This design was run with a modified .lib file in place of the original IHP SG13G2 PDK's. Gate delays, capacitances and power were changed (see the excerpt below), so these are not the results of the original IHP SG13G2. The PDK's .lef, .gds and wire RC files are unchanged.

==> src/rtl/state_1ms_param_loader_if.sv <==
// Host and sequencer signal bundle for the 1 ms state parameter loader.
// master: host side (drives writes/commit, observes status and sequencer lines).
// slave : the loader itself.
interface state_1ms_param_loader_if;
    // host side
    logic        host_wr;
    logic [3:0]  host_addr;
    logic [15:0] host_wdata;
    logic        host_commit;
    logic        host_arm;
    logic        busy;
    logic        done;
    logic        wr_err;
    // sequencer side
    logic        load;
    logic [3:0]  loadchoice;
    logic [15:0] datain;
    logic        state_1ms_start;

    modport master (
        output host_wr, host_addr, host_wdata, host_commit, host_arm,
        input  busy, done, wr_err, load, loadchoice, datain, state_1ms_start
    );

    modport slave (
        input  host_wr, host_addr, host_wdata, host_commit, host_arm,
        output busy, done, wr_err, load, loadchoice, datain, state_1ms_start
    );
endinterface

==> src/rtl/state_1ms_param_loader.sv <==
// Shadow parameter file with commit-triggered replay into the 1 ms state
// sequencer's load interface, followed by an optional start pulse.
//
// state | meaning
// IDLE  | accept host writes into the shadow file; wait for commit
// SCAN  | test dirty[ptr]; one cycle per slot
// LOAD  | load strobe high, loadchoice/datain = slot ptr, LOAD_CYCLES cycles
// GAP   | load low, loadchoice/datain held, GAP_CYCLES cycles
// START | one cycle, start pulse if armed at commit
// FIN   | one cycle, done pulse, busy low; back to IDLE
module state_1ms_param_loader #(
    parameter int NUM_SLOTS   = 16,
    parameter int LOAD_CYCLES = 2,
    parameter int GAP_CYCLES  = 2
) (
    input  logic                     clk_sys,
    input  logic                     loader_rst_n,
    state_1ms_param_loader_if.slave  bus
);

    localparam logic [2:0] S_IDLE  = 3'd0;
    localparam logic [2:0] S_SCAN  = 3'd1;
    localparam logic [2:0] S_LOAD  = 3'd2;
    localparam logic [2:0] S_GAP   = 3'd3;
    localparam logic [2:0] S_START = 3'd4;
    localparam logic [2:0] S_FIN   = 3'd5;

    // The timer only has to reach (max burst length - 1).
    localparam int CNT_MAX = (LOAD_CYCLES > GAP_CYCLES) ? LOAD_CYCLES : GAP_CYCLES;
    localparam int CNT_W   = (CNT_MAX > 1) ? $clog2(CNT_MAX) : 1;

    localparam logic [CNT_W-1:0] LOAD_INIT = CNT_W'(LOAD_CYCLES - 1);
    localparam logic [CNT_W-1:0] GAP_INIT  = CNT_W'(GAP_CYCLES - 1);
    localparam logic [3:0]       LAST_SLOT = 4'(NUM_SLOTS - 1);
    localparam logic [4:0]       SLOT_LIM  = 5'(NUM_SLOTS);

    logic [2:0]       state_q, state_d;
    logic [3:0]       ptr_q, ptr_d;
    logic [CNT_W-1:0] cnt_q, cnt_d;
    logic             arm_q, arm_d;
    logic [15:0]      dirty_q, dirty_d;
    logic [15:0]      shadow_q [16];
    logic [15:0]      shadow_d [16];
    logic [3:0]       loadchoice_q, loadchoice_d;
    logic [15:0]      datain_q, datain_d;
    logic             wr_err_q, wr_err_d;

    logic addr_valid;
    logic in_idle;
    logic wr_ok;

    assign addr_valid = ({1'b0, bus.host_addr} < SLOT_LIM);
    assign in_idle    = (state_q == S_IDLE);
    assign wr_ok      = bus.host_wr && addr_valid && in_idle;

    // Next-state, shadow-file update and error detection.
    always_comb begin
        state_d      = state_q;
        ptr_d        = ptr_q;
        cnt_d        = cnt_q;
        arm_d        = arm_q;
        dirty_d      = dirty_q;
        shadow_d     = shadow_q;
        loadchoice_d = loadchoice_q;
        datain_d     = datain_q;
        wr_err_d     = 1'b0;

        // Rejected writes and late commits share one error pulse.
        if (bus.host_wr && !wr_ok) begin
            wr_err_d = 1'b1;
        end
        if (bus.host_commit && !in_idle) begin
            wr_err_d = 1'b1;
        end

        case (state_q)
            S_IDLE: begin
                // Write lands before the commit so it joins this replay.
                if (wr_ok) begin
                    shadow_d[bus.host_addr] = bus.host_wdata;
                    dirty_d[bus.host_addr]  = 1'b1;
                end
                if (bus.host_commit) begin
                    state_d = S_SCAN;
                    ptr_d   = 4'd0;
                    arm_d   = bus.host_arm;
                end
            end

            S_SCAN: begin
                if (dirty_q[ptr_q]) begin
                    state_d         = S_LOAD;
                    dirty_d[ptr_q]  = 1'b0;
                    cnt_d           = LOAD_INIT;
                    loadchoice_d    = ptr_q;
                    datain_d        = shadow_q[ptr_q];
                end else if (ptr_q == LAST_SLOT) begin
                    state_d = S_START;
                end else begin
                    ptr_d = ptr_q + 4'd1;
                end
            end

            S_LOAD: begin
                if (cnt_q == '0) begin
                    state_d = S_GAP;
                    cnt_d   = GAP_INIT;
                end else begin
                    cnt_d = cnt_q - 1'b1;
                end
            end

            S_GAP: begin
                if (cnt_q == '0) begin
                    if (ptr_q == LAST_SLOT) begin
                        state_d = S_START;
                    end else begin
                        state_d = S_SCAN;
                        ptr_d   = ptr_q + 4'd1;
                    end
                end else begin
                    cnt_d = cnt_q - 1'b1;
                end
            end

            S_START: begin
                state_d = S_FIN;
            end

            S_FIN: begin
                state_d = S_IDLE;
            end

            default: begin
                state_d = S_IDLE;
            end
        endcase
    end

    // State, shadow file and output holding registers; reset wipes everything,
    // including pending dirty bits, so an interrupted replay is abandoned.
    always_ff @(posedge clk_sys) begin
        if (!loader_rst_n) begin
            state_q      <= S_IDLE;
            ptr_q        <= 4'd0;
            cnt_q        <= '0;
            arm_q        <= 1'b0;
            dirty_q      <= 16'd0;
            loadchoice_q <= 4'd0;
            datain_q     <= 16'd0;
            wr_err_q     <= 1'b0;
            for (int i = 0; i < 16; i++) begin
                shadow_q[i] <= 16'd0;
            end
        end else begin
            state_q      <= state_d;
            ptr_q        <= ptr_d;
            cnt_q        <= cnt_d;
            arm_q        <= arm_d;
            dirty_q      <= dirty_d;
            loadchoice_q <= loadchoice_d;
            datain_q     <= datain_d;
            wr_err_q     <= wr_err_d;
            for (int i = 0; i < 16; i++) begin
                shadow_q[i] <= shadow_d[i];
            end
        end
    end

    // Status and strobes are pure decodes of the registered state, so they
    // drop on the same edge that reset forces the FSM to IDLE.
    assign bus.busy            = (state_q == S_SCAN) || (state_q == S_LOAD) ||
                                 (state_q == S_GAP)  || (state_q == S_START);
    assign bus.done            = (state_q == S_FIN);
    assign bus.load            = (state_q == S_LOAD);
    assign bus.state_1ms_start = (state_q == S_START) && arm_q;
    assign bus.wr_err          = wr_err_q;
    assign bus.loadchoice      = loadchoice_q;
    assign bus.datain          = datain_q;

endmodule

==> src/flat_wrapper.sv <==
// flat-port wrapper written by rule: the top's interface ports become plain ports
module state_1ms_param_loader_flat 
#(
    parameter int NUM_SLOTS   = 16,
    parameter int LOAD_CYCLES = 2,
    parameter int GAP_CYCLES  = 2
)
  (clk_sys, loader_rst_n, bus_host_wr, bus_host_addr, bus_host_wdata, bus_host_commit, bus_host_arm, bus_busy, bus_done, bus_wr_err, bus_load, bus_loadchoice, bus_datain, bus_state_1ms_start);
  state_1ms_param_loader_if bus_i ();
  input  logic clk_sys;
  input  logic loader_rst_n;
  input wire logic [$bits(bus_i.host_wr)-1:0] bus_host_wr;
  input wire logic [$bits(bus_i.host_addr)-1:0] bus_host_addr;
  input wire logic [$bits(bus_i.host_wdata)-1:0] bus_host_wdata;
  input wire logic [$bits(bus_i.host_commit)-1:0] bus_host_commit;
  input wire logic [$bits(bus_i.host_arm)-1:0] bus_host_arm;
  output wire logic [$bits(bus_i.busy)-1:0] bus_busy;
  output wire logic [$bits(bus_i.done)-1:0] bus_done;
  output wire logic [$bits(bus_i.wr_err)-1:0] bus_wr_err;
  output wire logic [$bits(bus_i.load)-1:0] bus_load;
  output wire logic [$bits(bus_i.loadchoice)-1:0] bus_loadchoice;
  output wire logic [$bits(bus_i.datain)-1:0] bus_datain;
  output wire logic [$bits(bus_i.state_1ms_start)-1:0] bus_state_1ms_start;
  assign bus_i.host_wr = bus_host_wr;
  assign bus_i.host_addr = bus_host_addr;
  assign bus_i.host_wdata = bus_host_wdata;
  assign bus_i.host_commit = bus_host_commit;
  assign bus_i.host_arm = bus_host_arm;
  assign bus_busy = bus_i.busy;
  assign bus_done = bus_i.done;
  assign bus_wr_err = bus_i.wr_err;
  assign bus_load = bus_i.load;
  assign bus_loadchoice = bus_i.loadchoice;
  assign bus_datain = bus_i.datain;
  assign bus_state_1ms_start = bus_i.state_1ms_start;
  state_1ms_param_loader #(.NUM_SLOTS(NUM_SLOTS), .LOAD_CYCLES(LOAD_CYCLES), .GAP_CYCLES(GAP_CYCLES)) u_core (.clk_sys(clk_sys), .loader_rst_n(loader_rst_n), .bus(bus_i));
endmodule
==> config.mk <==
export PLATFORM = ihp-sg13g2
export DESIGN_NAME = state_1ms_param_loader_flat
export DESIGN_NICKNAME = d
export VERILOG_FILES = /design/src/rtl/state_1ms_param_loader_if.sv /design/src/rtl/state_1ms_param_loader.sv /design/src/flat_wrapper.sv
export SDC_FILE = /design/constraint.sdc
export NUM_CORES = 1
export LEC_CHECK = 0
export BUFFER_PORTS_ARGS = -buffer_cell sg13g2_buf_1
export CAP_MARGIN = 5
export CORE_MARGIN = 25
export CORE_UTILIZATION = 45
export DETAILED_ROUTE_END_ITERATION = 12
export GPL_ROUTABILITY_DRIVEN = 0
export LIB_FILES = /design/modified/sg13g2_stdcell_typ_1p20V_25C.lib
export PLACE_DENSITY_LB_ADDON = 0.05
export SYNTH_ARGS = -nofsm -noshare
export SYNTH_HDL_FRONTEND = slang
export SYNTH_SLANG_ARGS = --single-unit
==> constraint.sdc <==
create_clock -name clk_sys -period 1.3 [get_ports clk_sys]
set_input_delay 0.065 -clock clk_sys [delete_from_list [all_inputs] [get_ports clk_sys]]
set_output_delay 0.065 -clock clk_sys [all_outputs]
set_load 0.02 [all_outputs]
==> ihp-sg13g2_excerpts/config.mk <==
# From ihp-sg13g2/config.mk (excerpt)
# A value set with ?= is a default, which the design's own settings replace.
export DONT_USE_CELLS += \
sg13g2_lgcp_1 \
sg13g2_sighold \
sg13g2_slgcp_1 \
sg13g2_dfrbp_2
export CORE_MARGIN ?= 17.5
export PLACE_DENSITY ?= 0.65
export MIN_ROUTING_LAYER    ?= Metal2
export MAX_ROUTING_LAYER    ?= Metal5
==> ihp-sg13g2_excerpts/tech.lef <==
# From ihp-sg13g2/lef/sg13g2_tech.lef (excerpt)
LAYER Metal2
  TYPE ROUTING ;
  DIRECTION VERTICAL ;
  PITCH 0.48 ;
  WIDTH 0.20 ;
END Metal2
LAYER Metal3
  TYPE ROUTING ;
  DIRECTION HORIZONTAL ;
  PITCH 0.42 ;
  WIDTH 0.20 ;
END Metal3
LAYER Metal4
  TYPE ROUTING ;
  DIRECTION VERTICAL ;
  PITCH 0.48 ;
  WIDTH 0.20 ;
END Metal4
LAYER Metal5
  TYPE ROUTING ;
  DIRECTION HORIZONTAL ;
  PITCH 0.42 ;
  WIDTH 0.20 ;
END Metal5
# From ihp-sg13g2/lef/sg13g2_stdcell.lef (excerpt)
SITE CoreSite
  CLASS CORE ;
  SIZE 0.48 BY 3.78 ;
END CoreSite
==> ihp-sg13g2_excerpts/setRC.tcl <==
# From ihp-sg13g2/setRC.tcl (excerpt)
# Resistance in kohm and capacitance in pF, per um of wire. Final timing uses extracted values instead.
set_layer_rc -layer Metal2 -resistance 2.53519E-03 -capacitance 1.69121E-04
set_layer_rc -layer Metal3 -resistance 1.54329E-03 -capacitance 1.82832E-04
set_layer_rc -layer Metal4 -resistance 6.31424E-04 -capacitance 1.66454E-04
set_layer_rc -layer Metal5 -resistance 6.84051E-04 -capacitance 8.57431E-05
set_wire_rc -signal -resistance 2.07259E-03 -capacitance 1.73072E-04
set_wire_rc -clock -resistance 2.48603E-03 -capacitance 1.44812E-04
==> ihp-sg13g2_excerpts/modified/cells.lib <==
/* modified .lib: these are not the original PDK's values */
/* An excerpt, not the whole library; the values are the modified ones that the flow read. Cells:
   for some kinds of gate, the type with the most instances after synthesis of run 1. It also covers
   part of the worst setup path after synthesis of run 1. Some of that path's arcs have their delay
   table, with only the index points near the path's slews and loads. Of an arc's conditions, only
   those that set its delay on the path are kept. The other tables are samples, cut to their first
   index points. Everything else is left out. */
/* /design/modified/sg13g2_stdcell_typ_1p20V_25C.lib (modified) */
library (sg13g2_stdcell_typ_1p20V_25C) {
  delay_model : table_lookup;
  capacitive_load_unit (1,pf);
  leakage_power_unit : "1pW";
  time_unit : "1ns";
  voltage_unit : "1V";
  nom_voltage : 1.2;
  power_lut_template (POWER_7x7ds1) {
    variable_1 : input_transition_time;
    variable_2 : total_output_net_capacitance;
  }
  lu_table_template (TIMING_DELAY_7x7ds1) {
    variable_1 : input_net_transition;
    variable_2 : total_output_net_capacitance;
  }
  power_lut_template (passive_POWER_7x1ds1) {
    variable_1 : input_transition_time;
  }
  cell (sg13g2_a21oi_1) {
    area : 9.072;
    cell_leakage_power : 62.9624;
    pin (Y) {
      direction : "output";
      function : "!((A1*A2)+B1)";
      max_capacitance : 0.3;
      timing () {
        related_pin : "A1";
        timing_sense : negative_unate;
        timing_type : combinational;
        cell_fall (TIMING_DELAY_7x7ds1) {
          index_1 ("0.0186, 0.0966");
          index_2 ("0.001, 0.0234");
          values ( \
            "0.0418564, 0.142334", \
            "0.0727506, 0.186864" \
          );
        }
      }
      internal_power () {
        related_pin : "B1";
        rise_power (POWER_7x7ds1) {
          index_1 ("0.0186, 0.0966, 0.174");
          index_2 ("0.001, 0.0234");
          values ( \
            "0.00288826, 0.00346453", \
            "0.00281171, 0.00314401", \
            "0.00301004, 0.00304542" \
          );
        }
      }
    }
    pin (A1) {
      direction : "input";
      capacitance : 0.00313448;
      rise_capacitance : 0.00310536;
      fall_capacitance : 0.0031636;
    }
    pin (A2) {
      direction : "input";
      capacitance : 0.00317147;
      rise_capacitance : 0.00321965;
      fall_capacitance : 0.00312329;
    }
    pin (B1) {
      direction : "input";
      capacitance : 0.00299342;
      rise_capacitance : 0.00306675;
      fall_capacitance : 0.0029201;
    }
  }
  cell (sg13g2_and2_1) {
    area : 9.072;
    cell_leakage_power : 93.5748;
    pin (X) {
      direction : "output";
      function : "(A*B)";
      max_capacitance : 0.3;
      timing () {
        related_pin : "A";
        timing_sense : positive_unate;
        timing_type : combinational;
        cell_rise (TIMING_DELAY_7x7ds1) {
          index_1 ("0.0186, 0.0966, 0.174");
          index_2 ("0.001, 0.0234, 0.039");
          values ( \
            "0.0503861, 0.102662, 0.135877", \
            "0.0748503, 0.127866, 0.161023", \
            "0.0909044, 0.144548, 0.177876" \
          );
        }
      }
    }
    pin (A) {
      direction : "input";
      capacitance : 0.0031782;
      rise_capacitance : 0.00318046;
      fall_capacitance : 0.00317593;
    }
    pin (B) {
      direction : "input";
      capacitance : 0.00317015;
      rise_capacitance : 0.00323687;
      fall_capacitance : 0.00310343;
    }
  }
  cell (sg13g2_buf_1) {
    area : 7.2576;
    cell_leakage_power : 60.6744;
    pin (X) {
      direction : "output";
      function : "A";
      max_capacitance : 0.3;
    }
    pin (A) {
      direction : "input";
      capacitance : 0.00203705;
      rise_capacitance : 0.00206346;
      fall_capacitance : 0.00201065;
    }
  }
  cell (sg13g2_buf_4) {
    area : 14.5152;
    pin (X) {
      direction : "output";
      function : "A";
      max_capacitance : 1.2;
      timing () {
        related_pin : "A";
        timing_sense : positive_unate;
        timing_type : combinational;
        cell_rise (TIMING_DELAY_7x7ds1) {
          index_1 ("0.0186, 0.0966");
          index_2 ("0.001, 0.0936");
          values ( \
            "0.0907043, 0.187484", \
            "0.144079, 0.242373" \
          );
        }
      }
    }
    pin (A) {
      direction : "input";
      capacitance : 0.00333193;
      rise_capacitance : 0.00347328;
      fall_capacitance : 0.0031906;
    }
  }
  cell (sg13g2_dfrbpq_1) {
    area : 48.9888;
    cell_leakage_power : 342.046;
    pin (Q) {
      direction : "output";
      function : "IQ";
      max_capacitance : 0.3;
      timing () {
        related_pin : "CLK";
        timing_sense : non_unate;
        timing_type : rising_edge;
        cell_rise (TIMING_DELAY_7x7ds1) {
          index_1 ("0.0186, 0.0966");
          index_2 ("0.001, 0.0234, 0.039");
          values ( \
            "0.15006, 0.212694, 0.254277", \
            "0.186128, 0.249314, 0.291009" \
          );
        }
      }
    }
    pin (CLK) {
      direction : "input";
      capacitance : 0.00282507;
      rise_capacitance : 0.00302874;
      fall_capacitance : 0.00258746;
      internal_power () {
        rise_power (passive_POWER_7x1ds1) {
          index_1 ("0.0186, 0.0966, 0.174");
          values ( \
            "0.0138085, 0.0133256, 0.0133586" \
          );
        }
      }
    }
    pin (D) {
      direction : "input";
      capacitance : 0.00144801;
      rise_capacitance : 0.00143772;
      fall_capacitance : 0.00145831;
    }
    pin (RESET_B) {
      direction : "input";
      capacitance : 0.00518839;
      rise_capacitance : 0.00519852;
      fall_capacitance : 0.00517995;
    }
    ff (IQ,IQN) {
      clear : "RESET_B'";
      clocked_on : "CLK";
      next_state : "D";
    }
  }
  cell (sg13g2_inv_1) {
    area : 5.4432;
    cell_leakage_power : 28.3514;
    pin (Y) {
      direction : "output";
      function : "!(A)";
      max_capacitance : 0.3;
      timing () {
        related_pin : "A";
        timing_sense : negative_unate;
        timing_type : combinational;
        cell_rise (TIMING_DELAY_7x7ds1) {
          index_1 ("0.0186, 0.0966");
          index_2 ("0.001, 0.0234");
          values ( \
            "0.0220042, 0.0908397", \
            "0.0426217, 0.136296" \
          );
        }
      }
    }
    pin (A) {
      direction : "input";
      capacitance : 0.0029248;
      rise_capacitance : 0.00297758;
      fall_capacitance : 0.00287202;
    }
  }
  cell (sg13g2_mux2_1) {
    area : 18.144;
    cell_leakage_power : 135.486;
    pin (X) {
      direction : "output";
      function : "(!S*A0)+(S*A1)";
      max_capacitance : 0.3;
      internal_power () {
        related_pin : "S";
        rise_power (POWER_7x7ds1) {
          index_1 ("0.0186, 0.0966");
          index_2 ("0.001, 0.0234, 0.039");
          values ( \
            "0.0150674, 0.0156992, 0.0157449", \
            "0.0149158, 0.0155156, 0.0156125" \
          );
        }
      }
    }
    pin (A0) {
      direction : "input";
      capacitance : 0.00236347;
      rise_capacitance : 0.00239956;
      fall_capacitance : 0.00232737;
    }
    pin (A1) {
      direction : "input";
      capacitance : 0.00245192;
      rise_capacitance : 0.00248787;
      fall_capacitance : 0.00241597;
    }
    pin (S) {
      direction : "input";
      capacitance : 0.00429276;
      rise_capacitance : 0.0043321;
      fall_capacitance : 0.00425343;
    }
  }
  cell (sg13g2_mux4_1) {
    area : 38.1024;
    pin (X) {
      direction : "output";
      function : "(A0*(!S0*!S1))+(A1*(S0*!S1))+(A2*(!S0*S1))+(A3*(S0*S1))";
      max_capacitance : 0.3;
      timing () {
        related_pin : "A1";
        timing_sense : positive_unate;
        timing_type : combinational;
        cell_fall (TIMING_DELAY_7x7ds1) {
          index_1 ("0.0186, 0.0966, 0.174");
          index_2 ("0.001, 0.0234, 0.039");
          values ( \
            "0.176345, 0.263041, 0.305744", \
            "0.209646, 0.296416, 0.339582", \
            "0.236194, 0.323601, 0.36664" \
          );
        }
      }
      timing () {
        related_pin : "S0";
        timing_sense : negative_unate;
        timing_type : combinational;
        when : "(A2 * !A3 * S1)";
        cell_fall (TIMING_DELAY_7x7ds1) {
          index_1 ("0.0186, 0.0966, 0.174");
          index_2 ("0.001, 0.0234, 0.039");
          values ( \
            "0.21237, 0.300599, 0.344445", \
            "0.255527, 0.343602, 0.387566", \
            "0.283057, 0.371036, 0.414523" \
          );
        }
      }
    }
    pin (A0) {
      direction : "input";
      capacitance : 0.00236504;
      rise_capacitance : 0.002402;
      fall_capacitance : 0.00232808;
    }
    pin (A1) {
      direction : "input";
      capacitance : 0.00234578;
      rise_capacitance : 0.00238047;
      fall_capacitance : 0.0023111;
    }
    pin (A2) {
      direction : "input";
      capacitance : 0.00236389;
      rise_capacitance : 0.00239938;
      fall_capacitance : 0.0023284;
    }
    pin (A3) {
      direction : "input";
      capacitance : 0.00241639;
      rise_capacitance : 0.00245088;
      fall_capacitance : 0.00238189;
    }
    pin (S0) {
      direction : "input";
      capacitance : 0.00701146;
      rise_capacitance : 0.00835606;
      fall_capacitance : 0.00566687;
    }
    pin (S1) {
      direction : "input";
      capacitance : 0.00426534;
      rise_capacitance : 0.0043123;
      fall_capacitance : 0.00421838;
    }
  }
  cell (sg13g2_nand2_1) {
    area : 7.2576;
    cell_leakage_power : 63.3716;
    pin (Y) {
      direction : "output";
      function : "!(A*B)";
      max_capacitance : 0.3;
      timing () {
        related_pin : "B";
        timing_sense : negative_unate;
        timing_type : combinational;
        cell_rise (TIMING_DELAY_7x7ds1) {
          index_1 ("0.0186, 0.0966, 0.174");
          index_2 ("0.001, 0.0234, 0.039");
          values ( \
            "0.0188002, 0.0640683, 0.0948106", \
            "0.037088, 0.0947658, 0.126389", \
            "0.0468159, 0.119351, 0.154392" \
          );
        }
      }
    }
    pin (A) {
      direction : "input";
      capacitance : 0.00372285;
      rise_capacitance : 0.00377666;
      fall_capacitance : 0.00366904;
    }
    pin (B) {
      direction : "input";
      capacitance : 0.00384177;
      rise_capacitance : 0.00399388;
      fall_capacitance : 0.00368966;
    }
  }
  cell (sg13g2_nor2_1) {
    area : 7.2576;
    cell_leakage_power : 46.4372;
    pin (Y) {
      direction : "output";
      function : "!(A+B)";
      max_capacitance : 0.3;
      timing () {
        related_pin : "A";
        timing_sense : negative_unate;
        timing_type : combinational;
        cell_rise (TIMING_DELAY_7x7ds1) {
          index_1 ("0.0186, 0.0966, 0.174");
          index_2 ("0.001, 0.0234, 0.039");
          values ( \
            "0.029783, 0.122771, 0.186514", \
            "0.0465835, 0.144868, 0.208826", \
            "0.0557123, 0.164149, 0.228922" \
          );
        }
      }
    }
    pin (A) {
      direction : "input";
      capacitance : 0.00395288;
      rise_capacitance : 0.00391583;
      fall_capacitance : 0.00398993;
    }
    pin (B) {
      direction : "input";
      capacitance : 0.00379478;
      rise_capacitance : 0.0038906;
      fall_capacitance : 0.00369894;
    }
  }
  cell (sg13g2_o21ai_1) {
    area : 9.072;
    cell_leakage_power : 51.9224;
    pin (Y) {
      direction : "output";
      function : "!((A1+A2)*B1)";
      max_capacitance : 0.3;
      timing () {
        related_pin : "A1";
        timing_sense : negative_unate;
        timing_type : combinational;
        cell_rise (TIMING_DELAY_7x7ds1) {
          index_1 ("0.0186, 0.0966");
          index_2 ("0.001, 0.0234, 0.039");
          values ( \
            "0.051468, 0.172193, 0.254858", \
            "0.0734182, 0.197145, 0.280027" \
          );
        }
      }
    }
    pin (A1) {
      direction : "input";
      capacitance : 0.00330412;
      rise_capacitance : 0.0033949;
      fall_capacitance : 0.00321334;
    }
    pin (A2) {
      direction : "input";
      capacitance : 0.00327379;
      rise_capacitance : 0.00345699;
      fall_capacitance : 0.00309059;
    }
    pin (B1) {
      direction : "input";
      capacitance : 0.00314544;
      rise_capacitance : 0.00323363;
      fall_capacitance : 0.00305725;
    }
  }
  cell (sg13g2_or2_1) {
    area : 9.072;
    cell_leakage_power : 91.916;
    pin (X) {
      direction : "output";
      function : "(A+B)";
      max_capacitance : 0.3;
      timing () {
        related_pin : "A";
        timing_sense : positive_unate;
        timing_type : combinational;
        cell_rise (TIMING_DELAY_7x7ds1) {
          index_1 ("0.0186, 0.0966, 0.174");
          index_2 ("0.001, 0.0234");
          values ( \
            "0.0383294, 0.0831919", \
            "0.0636007, 0.108819", \
            "0.079898, 0.125708" \
          );
        }
      }
    }
    pin (A) {
      direction : "input";
      capacitance : 0.00278969;
      rise_capacitance : 0.00277901;
      fall_capacitance : 0.00280035;
    }
    pin (B) {
      direction : "input";
      capacitance : 0.00259575;
      rise_capacitance : 0.00265432;
      fall_capacitance : 0.00253716;
    }
  }
  cell (sg13g2_tiehi) {
    area : 7.2576;
    cell_leakage_power : 44.1302;
    pin (L_HI) {
      direction : "output";
      function : "1";
    }
  }
  cell (sg13g2_xnor2_1) {
    area : 14.5152;
    cell_leakage_power : 163.604;
    pin (Y) {
      direction : "output";
      function : "!(A^B)";
      max_capacitance : 0.3;
      timing () {
        related_pin : "A";
        timing_sense : non_unate;
        timing_type : combinational;
        cell_rise (TIMING_DELAY_7x7ds1) {
          index_1 ("0.0186, 0.0966");
          index_2 ("0.001, 0.0234");
          values ( \
            "0.069083, 0.236747", \
            "0.104061, 0.2776" \
          );
        }
      }
    }
    pin (A) {
      direction : "input";
      capacitance : 0.00590288;
      rise_capacitance : 0.00593773;
      fall_capacitance : 0.00586803;
    }
    pin (B) {
      direction : "input";
      capacitance : 0.00534273;
      rise_capacitance : 0.00536509;
      fall_capacitance : 0.00532036;
    }
  }
}
(results with the modified .lib)
==> The excerpt's cells in the synthesized netlist of run 1 <==
{ "synth_cell_usage": {"columns": ["lib_cell", "n", "total_area_um2"], "rows": [
  ["dfrbpq_1", 302, 14794.6],
  ["nand2_1", 200, 1451.5],
  ["a21oi_1", 185, 1678.3],
  ["mux2_1", 124, 2249.9],
  ["and2_1", 120, 1088.6],
  ["buf_1", 107, 776.6],
  ["mux4_1", 81, 3086.3],
  ["o21ai_1", 27, 244.9],
  ["nor2_1", 19, 137.9],
  ["inv_1", 17, 92.5],
  ["buf_4", 12, 174.2],
  ["or2_1", 4, 36.3],
  ["xnor2_1", 1, 14.5],
  ["tiehi", 1, 7.3],
  ["types not in the excerpt (21)", 273, 2803.1],
  ["all cells", 1473, 28636.5]
]} }

==> Worst setup path after synthesis of run 1, arc by arc <==
OpenSTA, ideal clock, no wires.
{ "synth_path_start": {"kind": "reg-to-reg", "launch_clk_at_ns": 0.0000} }
{ "synth_path_arcs": {"columns": ["lib_cell", "pins", "edges", "in_slew_ns", "fanout", "output_load_pF", "cell_delay_ns"], "rows": [
  ["dfrbpq_1", "CLK to Q", "rise to rise", 0.0000, 1, 0.0035, 0.1484],
  ["buf_4", "A to X", "rise to rise", 0.0256, 9, 0.0337, 0.1297],
  ["buf_4", "A to X", "rise to rise", 0.0645, 10, 0.0536, 0.1775],
  ["buf_4", "A to X", "rise to rise", 0.0897, 10, 0.0836, 0.2268],
  ["mux4_1", "S0 to X", "rise to fall", 0.1257, 1, 0.0023, 0.2710],
  ["mux4_1", "A1 to X", "fall to fall", 0.0420, 1, 0.0037, 0.1967],
  ["nand2_1", "B to Y", "fall to rise", 0.0541, 1, 0.0031, 0.0319],
  ["a21oi_1", "A1 to Y", "rise to fall", 0.0265, 1, 0.0015, 0.0471]
]} }
{ "synth_path_end": {"arrival_time_ns": 1.2292, "required_time_ns": 1.1750, "setup_slack_ns": -0.0543} }

(results with the modified .lib)
==> flow_metrics.env, run 1 <==
export IMPL_path_cells="buf_8 -> mux2_1 -> o21ai_1 -> buf_1 -> nor4_1 -> o21ai_1 -> buf_8 -> buf_16 -> nand2_1 -> a21oi_1"
export IMPL_yosys_warnings=1
export IMPL_worstHoldPathCells=3
export IMPL_setup_tns_ns=-6.30
export IMPL_n_antenna_cell=0
export IMPL_first_pass_iters=5
export IMPL_die_w_um=302
export IMPL_cts_sinks=302
export IMPL_synth_cells=1473
export IMPL_period_needed_ns=1.49
export IMPL_io_pins=50
export IMPL_startpoint_type="flop"
export IMPL_fmax_mhz=670
export IMPL_rsz0062_at_grt="true"
export IMPL_grt_overflow=0
export IMPL_grt_usage=0.0936
export IMPL_maxSlewViolCount=0
export IMPL_layoutNonFillerInstCount=2095
export IMPL_dp_hpwl_um=49900
export IMPL_relSlewSlack=0.875
export IMPL_drive_above_1_share=0.132
export IMPL_clockPowerShare=0.362
export IMPL_slowest_stage="dfrbpq_2"
export IMPL_dieArea_um2=91400
export IMPL_most_common_layout_cells="tiehi (302), dfrbpq_1 (298), buf_1 (241)"
export IMPL_cp_required_ns=1.58
export IMPL_finalSetupViolations=41
export IMPL_nWellTaps=0
export IMPL_htree_levels=3
export IMPL_skew_ns=0.0160
export IMPL_cts_root_buf="buf_8"
export IMPL_wirelength_um=64800
export IMPL_drv_fanout=0
export IMPL_cts_tree="done"
export IMPL_fin_ws_ns=-0.193
export IMPL_timing_hold_ws_ns=0.0424
export IMPL_ys_seq_area_frac=0.517
export IMPL_finalCritPeriodShare=1.15
export IMPL_postLayoutCoreUtil=0.598
export IMPL_final_common_cell="tiehi"
export IMPL_reg2reg_depth=10
export IMPL_status="finished with violations"
export IMPL_cts_path_max_buffers=3
export IMPL_synth_top_area_share=0.517
export IMPL_avgSynthCellArea_um2=19.4
export IMPL_synth_area_leaders="dfrbpq_1 (52%), mux4_1 (11%), mux2_1 (7.9%)"
export IMPL_antenna_found_initial=0
export IMPL_numCtsBuffers=47
export IMPL_dp_cells=2002
export IMPL_clk_insertion_delay_late_ns=0.42
export IMPL_ys_ff_latch=302
export IMPL_power_frac_seq=0.562
export IMPL_synthesis_area_um2=28600
export IMPL_cap_violations=0
export IMPL_hold_viol_final=0
export IMPL_path_max_fanout=8
export IMPL_p_per_area_nw_per_um2=754
export IMPL_synth_distinct_cells=35
export IMPL_avgRoutedWirePerCell_um=30.9
export IMPL_die_h_um=302
export IMPL_avgViaCountPerCell=5.90
export IMPL_grt_pass1_wl_um=97500
export IMPL_p_sw_mw=3.57
export IMPL_combPwrFrac=0.076
export IMPL_swShare=0.126
export IMPL_violations="setup timing"
export IMPL_p_leak_nw=1330
export IMPL_clk_pin_slew_ns=0.04
export IMPL_ir_worst_vdd_mv=16.6
export IMPL_antenna_left=0
export IMPL_nets=2119
export IMPL_crit_arrival_ns=1.77
export IMPL_worst_path_buf_inv=4
export IMPL_drtIter0Drc=617
export IMPL_cp_end_kind="flop"
export IMPL_num_vias=12400
export IMPL_worst_path_stages=10
export IMPL_slowest_delay_ns=0.24
export IMPL_grt_max_degree=9
export IMPL_syn_to_final_growth_pct=31.0
export IMPL_tightest_slew_ns=0.314
export IMPL_grt_pass1_vias=13100
export IMPL_critical_path_class="flop to flop"
export IMPL_start_util=0.456
export IMPL_rows=66
export IMPL_drc=0
export IMPL_port_buffers=49
export IMPL_coreArea_um2=62700
export IMPL_p_int_mw=24.7
export IMPL_crit_family="buffers and inverters"
export IMPL_yosysTopAreaCell="dfrbpq_1"
export IMPL_hold_path_class="input pin to flop"
[cells by family after synthesis]
| kind of cell | count (synthesis) | share of synthesized area |
|---|---|---|
| simple gates | 542 | 0.160 |
| flops | 302 | 0.517 |
| compound gates | 236 | 0.0787 |
| mux | 205 | 0.186 |
| buf+inv | 186 | 0.0573 |
| xor+xnor | 1 | 0.000507 |
| other cells | 1 | 0.000253 |
[flip-flops by register name, summed over array words and instances (netlist names)]
name and count:
u_core.ptr_q 4, u_core.state_q 3, u_core.bus.loadchoice 4, u_core.bus.datain 16, u_core.dirty_q 16, u_core.shadow_q 256, u_core.cnt_q 1, u_core.arm_q 1
u_core.bus.wr_err 1
[cells in the mapped netlist]
cell	count
buf_1	107
or2_1	4
or3_1	2
mux4_1	81
nand2_2	1
a22oi_1	4
inv_1	17
inv_2	1
buf_8	10
and3_1	3
dfrbpq_1	302
and2_1	120
nand2b_1	7
tiehi	1
a221oi_1	17
nor4_1	5
a21oi_2	1
nand2_1	200
o21ai_1	27
buf_2	39
nor2b_1	8
a21o_1	2
nor3_1	5
nand3_1	156
xnor2_1	1
nor3_2	1
buf_4	12
a21oi_1	185
nand4_1	5
nand3b_1	3
and3_2	1
mux2_1	124
and4_1	1
nor2_1	19
or4_1	1
[per-layer routing]
metal	GRT usage	share of wire	wire length, um
Metal2	0.225	0.53	34200
Metal3	0.155	0.45	29400
Metal4	0.000425	0.017	1120
Metal5	0	0	0
[power by group through the flow]
| stage | combinational, mW | sequential [mW] | clock, mW |
|---|---|---|---|
| finish | 2.15 | 15.9 | 10.2 |
| global route | 2.28 | 15.9 | 10.6 |
| CTS | 2.08 | 15.9 | 10.3 |
| detailed placement | 1.96 | 16.1 | 0 |
| global placement | 1.96 | 16.1 | 0 |
| floorplan | 1.32 | 16.1 | 0 |
[final timing paths]
check | startpoint | end | slack, ns
worst max register to register | u_core.ptr_q[1] | u_core.bus.datain[0] | -0.19
worst min-delay path | bus_host_wdata[11] | u_core.shadow_q[123] | 0.04
worst max-delay path | u_core.ptr_q[1] | u_core.bus.datain[0] | -0.19
worst min register to register | u_core.bus.datain[15] | u_core.bus.datain[15] | 0.28
[tightest hold or removal path, cell delays in order]
cell and delay [ns]:
buf_1 0.14, mux2_1 0.16, and2_1 0.05
[through the flow]
step                      cell area, um^2  total power, mW  setup WS [ns]
after floorplan                     30900             17.4        -0.0357
after global routing                37500             28.8         -0.273
after CTS                           37100             28.3         -0.170
final                               37500             28.3         -0.193
after detailed placement            34300             18.1         -0.280
after global placement              34300             18.0         -0.226
[cell type report]
| class | count | area [um^2] |
|---|---|---|
| Fill cell | 3154 | 25200 |
| Sequential cell | 302 | 14800 |
| Multi-Input combinational cell | 984 | 12300 |
| Timing Repair Buffer | 439 | 6060 |
| Tie cell | 302 | 2190 |
| Clock buffer | 49 | 2030 |
| Inverter | 18 | 102 |
| Clock inverter | 1 | 7.26 |
[timing repair]
action | in CTS | in global routing
setup buffers | 17 | 14
hold buffers | 14 | 0
hold endpoints to repair | 24 | 0
pin swaps | 15 | 9
resized for setup | 57 | 49
endpoints found under the setup margin | 177 | 173
cloned | 0 | 0
Note: power is estimated with default switching activity, not from simulation.
==> run 2: changes to the inputs <==
--- a/config.mk
+++ b/config.mk
@@ -11,6 +11,7 @@
 export CORE_UTILIZATION = 45
 export DETAILED_ROUTE_END_ITERATION = 12
 export GPL_ROUTABILITY_DRIVEN = 0
+export HOLD_SLACK_MARGIN = 0.05
 export LIB_FILES = /design/modified/sg13g2_stdcell_typ_1p20V_25C.lib
 export PLACE_DENSITY_LB_ADDON = 0.05
 export SYNTH_ARGS = -nofsm -noshare
(results with the modified .lib)
==> flow_metrics.env, run 2 (synthesis gave the netlist of run 1 again) <==
export IMPL_status="finished with violations"
export IMPL_violations="setup timing"
export IMPL_period_needed_ns=1.51
export IMPL_drc=0
export IMPL_cts_tree="done"
export IMPL_crit_family="buffers and inverters"
export IMPL_hold_path_class="input pin to flop"
export IMPL_grt_pass1_wl_um=97700
export IMPL_slowest_stage="dfrbpq_2"
export IMPL_slowest_delay_ns=0.23
export IMPL_numCtsBuffers=47
export IMPL_antenna_found_initial=0
export IMPL_ir_worst_vdd_mv=16.3
export IMPL_fin_ws_ns=-0.210
export IMPL_cts_root_buf="buf_8"
export IMPL_fmax_mhz=662
export IMPL_grt_max_degree=9
export IMPL_coreArea_um2=62700
export IMPL_cp_end_kind="flop"
export IMPL_rsz0062_at_grt="true"
export IMPL_worst_path_stages=10
export IMPL_startpoint_type="flop"
export IMPL_r2r_setup_slack_ns=-0.21
export IMPL_die_h_um=302
export IMPL_io_pins=50
export IMPL_hold_viol_final=0
export IMPL_largest_register="u_core.shadow_q"
export IMPL_maxSlewViolCount=0
export IMPL_dp_cells=2002
export IMPL_avgViaCountPerCell=5.92
export IMPL_tightest_slew_ns=0.314
export IMPL_clk_insertion_delay_late_ns=0.41
export IMPL_hold_end="u_core.dirty_q[13]"
export IMPL_nets=2124
export IMPL_cts_path_max_buffers=3
export IMPL_wirelength_um=64800
export IMPL_finalSetupViolations=41
export IMPL_r2r_end="u_core.bus.datain[0]"
export IMPL_rows=66
export IMPL_num_vias=12400
export IMPL_die_w_um=302
export IMPL_largest_register_ffs=256
export IMPL_htree_levels=3
export IMPL_cp_required_ns=1.58
export IMPL_path_cells="buf_8 -> mux2_1 -> o21ai_1 -> buf_1 -> nor4_1 -> o21ai_1 -> buf_8 -> buf_16 -> nand2_1 -> a21oi_1"
export IMPL_most_common_layout_cells="tiehi (302), dfrbpq_1 (298), buf_1 (242)"
export IMPL_worst_path_buf_inv=4
export IMPL_dpl_instance_area_um2=34300
export IMPL_grt_pass1_vias=13100
export IMPL_relSlewSlack=0.875
export IMPL_syn_to_final_growth_pct=31.1
export IMPL_nWellTaps=0
export IMPL_dp_hpwl_um=49900
export IMPL_avgRoutedWirePerCell_um=30.9
export IMPL_path_max_fanout=8
export IMPL_worstHoldPathCells=4
export IMPL_crit_arrival_ns=1.79
export IMPL_antenna_left=0
export IMPL_drive_above_1_share=0.128
export IMPL_p_per_area_nw_per_um2=754
export IMPL_drtIter0Drc=657
export IMPL_hold_start="bus_host_addr[2]"
export IMPL_critical_path_class="flop to flop"
export IMPL_n_antenna_cell=0
export IMPL_stdcell_area_um2=37500
export IMPL_grt_overflow=0
export IMPL_start_util=0.456
export IMPL_first_pass_iters=4
export IMPL_drv_fanout=0
export IMPL_port_buffers=49
export IMPL_grt_usage=0.0937
export IMPL_reg2reg_depth=10
export IMPL_cts_sinks=302
export IMPL_p_leak_nw=1320
export IMPL_finalCritPeriodShare=1.16
export IMPL_timing_hold_ws_ns=0.0923
export IMPL_r2r_start="u_core.ptr_q[1]"
export IMPL_dieArea_um2=91400
export IMPL_cap_violations=0
export IMPL_layoutNonFillerInstCount=2100
export IMPL_skew_ns=0.0136
export IMPL_clk_pin_slew_ns=0.04
export IMPL_final_common_cell="tiehi"
## run 2: cell count changes in the layout (fill, tap and decap cells not counted), moves of 2 or more
cell / delta
nand2_2: -2
dlygate4sd3_1: +6
a21oi_2: -4
a21oi_1: +4
nand2_1: +2
## run 2: metrics by stage
stage	power, mW	setup slack [ns]	setup TNS [ns]	utilization
detailed placement	18.1	-0.280	-18.57	0.547
floorplan	17.4	-0.0357	-0.758	-
global route	28.9	-0.287	-12.11	0.598
global placement	18.0	-0.226	-9.83	0.546
CTS	28.3	-0.170	-5.44	0.592
finish	28.3	-0.210	-6.24	0.598
## run 2: final cells by class
cell class                      count  area (um^2)
Fill cell                        3156        25200
Sequential cell                   302        14800
Multi-Input combinational cell    984        12300
Timing Repair Buffer              444         6110
Tie cell                          302         2190
Clock buffer                       49         2030
Inverter                           18          102
Clock inverter                      1         7.26
## run 2: routing by layer
| metal | track usage | vias to the layer above | share of wire | wire, um |
|---|---|---|---|---|
| Metal5 | 0 | - | 0 | 0 |
| Metal4 | 0.000425 | 0 | 0.019 | 1210 |
| Metal3 | 0.156 | 192 | 0.45 | 29400 |
| Metal2 | 0.226 | 5747 | 0.53 | 34200 |
| Metal1 | - | 6487 | - | - |
## run 2: worst max path at each step
stage | start | end | slack (ns)
6_report | u_core.ptr_q[1] | u_core.bus.datain[0] | -0.21
5_1_grt | u_core.ptr_q[1] | u_core.bus.datain[7] | -0.29
4_1_cts | u_core.ptr_q[1] | u_core.bus.datain[0] | -0.17
3_5_place_dp | u_core.state_q[1] | u_core.shadow_q[218] | -0.28
3_3_place_gp | u_core.ptr_q[0] | u_core.bus.datain[5] | -0.23
2_1_floorplan | u_core.ptr_q[1] | u_core.bus.datain[0] | -0.04
## run 2: worst register-to-register path: stages (launching register included)
cell and delay (ns):
dfrbpq_2 0.23, buf_8 0.12, mux2_1 0.16, o21ai_1 0.13, buf_1 0.14, nor4_1 0.05
o21ai_1 0.13, buf_8 0.18, buf_16 0.12, nand2_1 0.04, a21oi_1 0.07
## run 2: report_power, final
part | switching, mW | internal, mW | total [mW]
Sequential | 0.0434 | 15.9 | 15.9
Clock | 2.71 | 7.52 | 10.2
Combinational | 0.809 | 1.35 | 2.16
## run 2: repair_timing
item / CTS / global route
endpoints found under the hold margin: 66 / 0
hold buffers: 20 / 0
setup endpoints to repair: 177 / 173
resized for setup: 57 / 43
pin swaps: 15 / 7
setup buffers: 17 / 14
==> run 3: changes to the inputs <==
--- a/config.mk
+++ b/config.mk
@@ -8,7 +8,7 @@
 export BUFFER_PORTS_ARGS = -buffer_cell sg13g2_buf_1
 export CAP_MARGIN = 5
 export CORE_MARGIN = 25
-export CORE_UTILIZATION = 45
+export CORE_UTILIZATION = 34
 export DETAILED_ROUTE_END_ITERATION = 12
 export GPL_ROUTABILITY_DRIVEN = 0
 export HOLD_SLACK_MARGIN = 0.05
(results with the modified .lib)
==> flow_metrics.env, run 3 (synthesis gave the netlist of run 1 again) <==
export IMPL_period_needed_ns=1.49
export IMPL_htree_levels=3
export IMPL_cap_violations=0
export IMPL_r2r_start="u_core.ptr_q[1]"
export IMPL_clk_insertion_delay_late_ns=0.36
export IMPL_critical_path_class="flop to flop"
export IMPL_slowest_stage="dfrbpq_2"
export IMPL_grt_overflow=0
export IMPL_place_ws_ns=-0.306
export IMPL_largest_register_ffs=256
export IMPL_dp_hpwl_um=54500
export IMPL_rows=76
export IMPL_path_cells="buf_2 -> mux2_1 -> nor2_2 -> or4_1 -> a21oi_2 -> buf_8 -> buf_8 -> nand2_1 -> a21oi_2"
export IMPL_antenna_left=0
export IMPL_fmax_mhz=670
export IMPL_rsz0062_at_grt="true"
export IMPL_io_pins=50
export IMPL_coreArea_um2=83200
export IMPL_dieArea_um2=116000
export IMPL_drive_above_1_share=0.154
export IMPL_slowest_delay_ns=0.24
export IMPL_hold_path_class="input pin to flop"
export IMPL_hold_end="u_core.shadow_q[75]"
export IMPL_r2r_end="u_core.bus.loadchoice[1]"
export IMPL_cts_path_max_buffers=3
export IMPL_cp_end_kind="flop"
export IMPL_avgRoutedWirePerCell_um=33.9
export IMPL_grt_usage=0.0801
export IMPL_drv_fanout=1
export IMPL_tightest_slew_ns=0.367
export IMPL_finalPower_mw=29.5
export IMPL_dpl_instance_area_um2=34300
export IMPL_port_buffers=49
export IMPL_hold_viol_final=0
export IMPL_cts_root_buf="buf_16"
export IMPL_relSlewSlack=0.854
export IMPL_clk_pin_slew_ns=0.03
export IMPL_ir_worst_vdd_mv=11.2
export IMPL_wirelength_um=71400
export IMPL_most_common_layout_cells="tiehi (302), dfrbpq_1 (297), buf_1 (237)"
export IMPL_cts_sinks=302
export IMPL_path_max_fanout=8
export IMPL_startpoint_type="flop"
export IMPL_avgViaCountPerCell=5.89
export IMPL_maxSlewViolCount=0
export IMPL_reg2reg_depth=9
export IMPL_crit_arrival_ns=1.72
export IMPL_dp_cells=1995
export IMPL_skew_ns=0.0104
export IMPL_first_pass_iters=5
export IMPL_finalCritPeriodShare=1.15
export IMPL_worstHoldPathCells=3
export IMPL_violations="fanout limit, setup timing"
export IMPL_die_h_um=340
export IMPL_grt_max_degree=9
export IMPL_grt_pass1_wl_um=105000
export IMPL_hold_start="bus_host_wdata[11]"
export IMPL_nWellTaps=0
export IMPL_start_util=0.344
export IMPL_num_vias=12400
export IMPL_numCtsBuffers=47
export IMPL_cts_tree="done"
export IMPL_r2r_setup_slack_ns=-0.19
export IMPL_largest_register="u_core.shadow_q"
export IMPL_layoutNonFillerInstCount=2105
export IMPL_antenna_found_initial=0
export IMPL_die_w_um=340
export IMPL_nets=2128
export IMPL_drtIter0Drc=550
export IMPL_cp_required_ns=1.53
export IMPL_drc=0
export IMPL_final_common_cell="tiehi"
export IMPL_status="finished with violations"
export IMPL_stdcell_area_um2=38300
export IMPL_fin_ws_ns=-0.193
export IMPL_p_per_area_nw_per_um2=771
export IMPL_postLayoutCoreUtil=0.460
export IMPL_finalSetupViolations=52
export IMPL_p_leak_nw=2250
export IMPL_syn_to_final_growth_pct=33.6
export IMPL_grt_pass1_vias=13300
==> run 3: cell types whose count changed in the layout (fill, tap and decap cells not counted), moves of 3 or more <==
cell / previous run / this run
a21oi_1: 174 / 150
a21oi_2: 12 / 36
buf_16: 61 / 81
buf_8: 118 / 101
nand2_1: 190 / 174
nand2_2: 11 / 27
buf_2: 47 / 58
buf_1: 242 / 237
dlygate4sd3_1: 20 / 17
==> run 3: power by group <==
part / internal (mW) / switching (mW)
combinational: 1.44 / 0.856
clock: 8.32 / 2.94
sequential: 15.9 / 0.0418
==> run 3: area by class of cell <==
type                            count  area [um^2]
Fill cell                        4853        44900
Sequential cell                   302        14800
Multi-Input combinational cell    984        12500
Timing Repair Buffer              448         6400
Clock buffer                       49         2220
Tie cell                          302         2190
Inverter                           18          102
Clock inverter                      1         7.26
Antenna cell                        1         5.44
==> run 3: through the flow <==
step                      TNS (ns)  hold WS [ns]
final                        -6.01        0.0968
after global routing        -14.54        0.0654
after floorplan             -0.758         0.164
after global placement      -14.05         0.244
after CTS                    -6.50        0.0507
after detailed placement    -13.45         0.262
==> run 3: layer usage <==
metal | wire length (um) | global-route usage
Metal5 | 3 | 0
Metal3 | 33500 | 0.139
Metal2 | 37100 | 0.186
Metal4 | 772 | 0
==> run 3: worst max-delay path by stage <==
stage | startpoint | to | slack, ns | cells after the start
after floorplan | u_core.ptr_q[1] | u_core.bus.datain[0] | -0.04 | 8
after global placement | u_core.ptr_q[1] | u_core.bus.datain[14] | -0.25 | 8
after detailed placement | u_core.ptr_q[1] | u_core.bus.datain[11] | -0.31 | 8
after CTS | u_core.ptr_q[1] | u_core.bus.datain[9] | -0.20 | 8
after global routing | u_core.ptr_q[1] | u_core.bus.datain[12] | -0.29 | 8
final | u_core.ptr_q[1] | u_core.bus.loadchoice[1] | -0.19 | 9
==> run 3: repair_timing <==
action                                 4_1_cts  5_1_grt
setup buffers                               20       27
gates resized for setup                     53      101
hold buffers                                17        0
gates cloned                                 0        0
endpoints found under the hold margin       41        0
pin swaps                                   19       22
setup endpoints to repair                  228      233
==> run 3: worst max-delay path: cells and delay by family (launching register included) <==
kind	cells	cell delay, ns
buf+inv	3	0.47
flops	1	0.24
simple gates	3	0.23
compound gates	2	0.22
mux	1	0.19
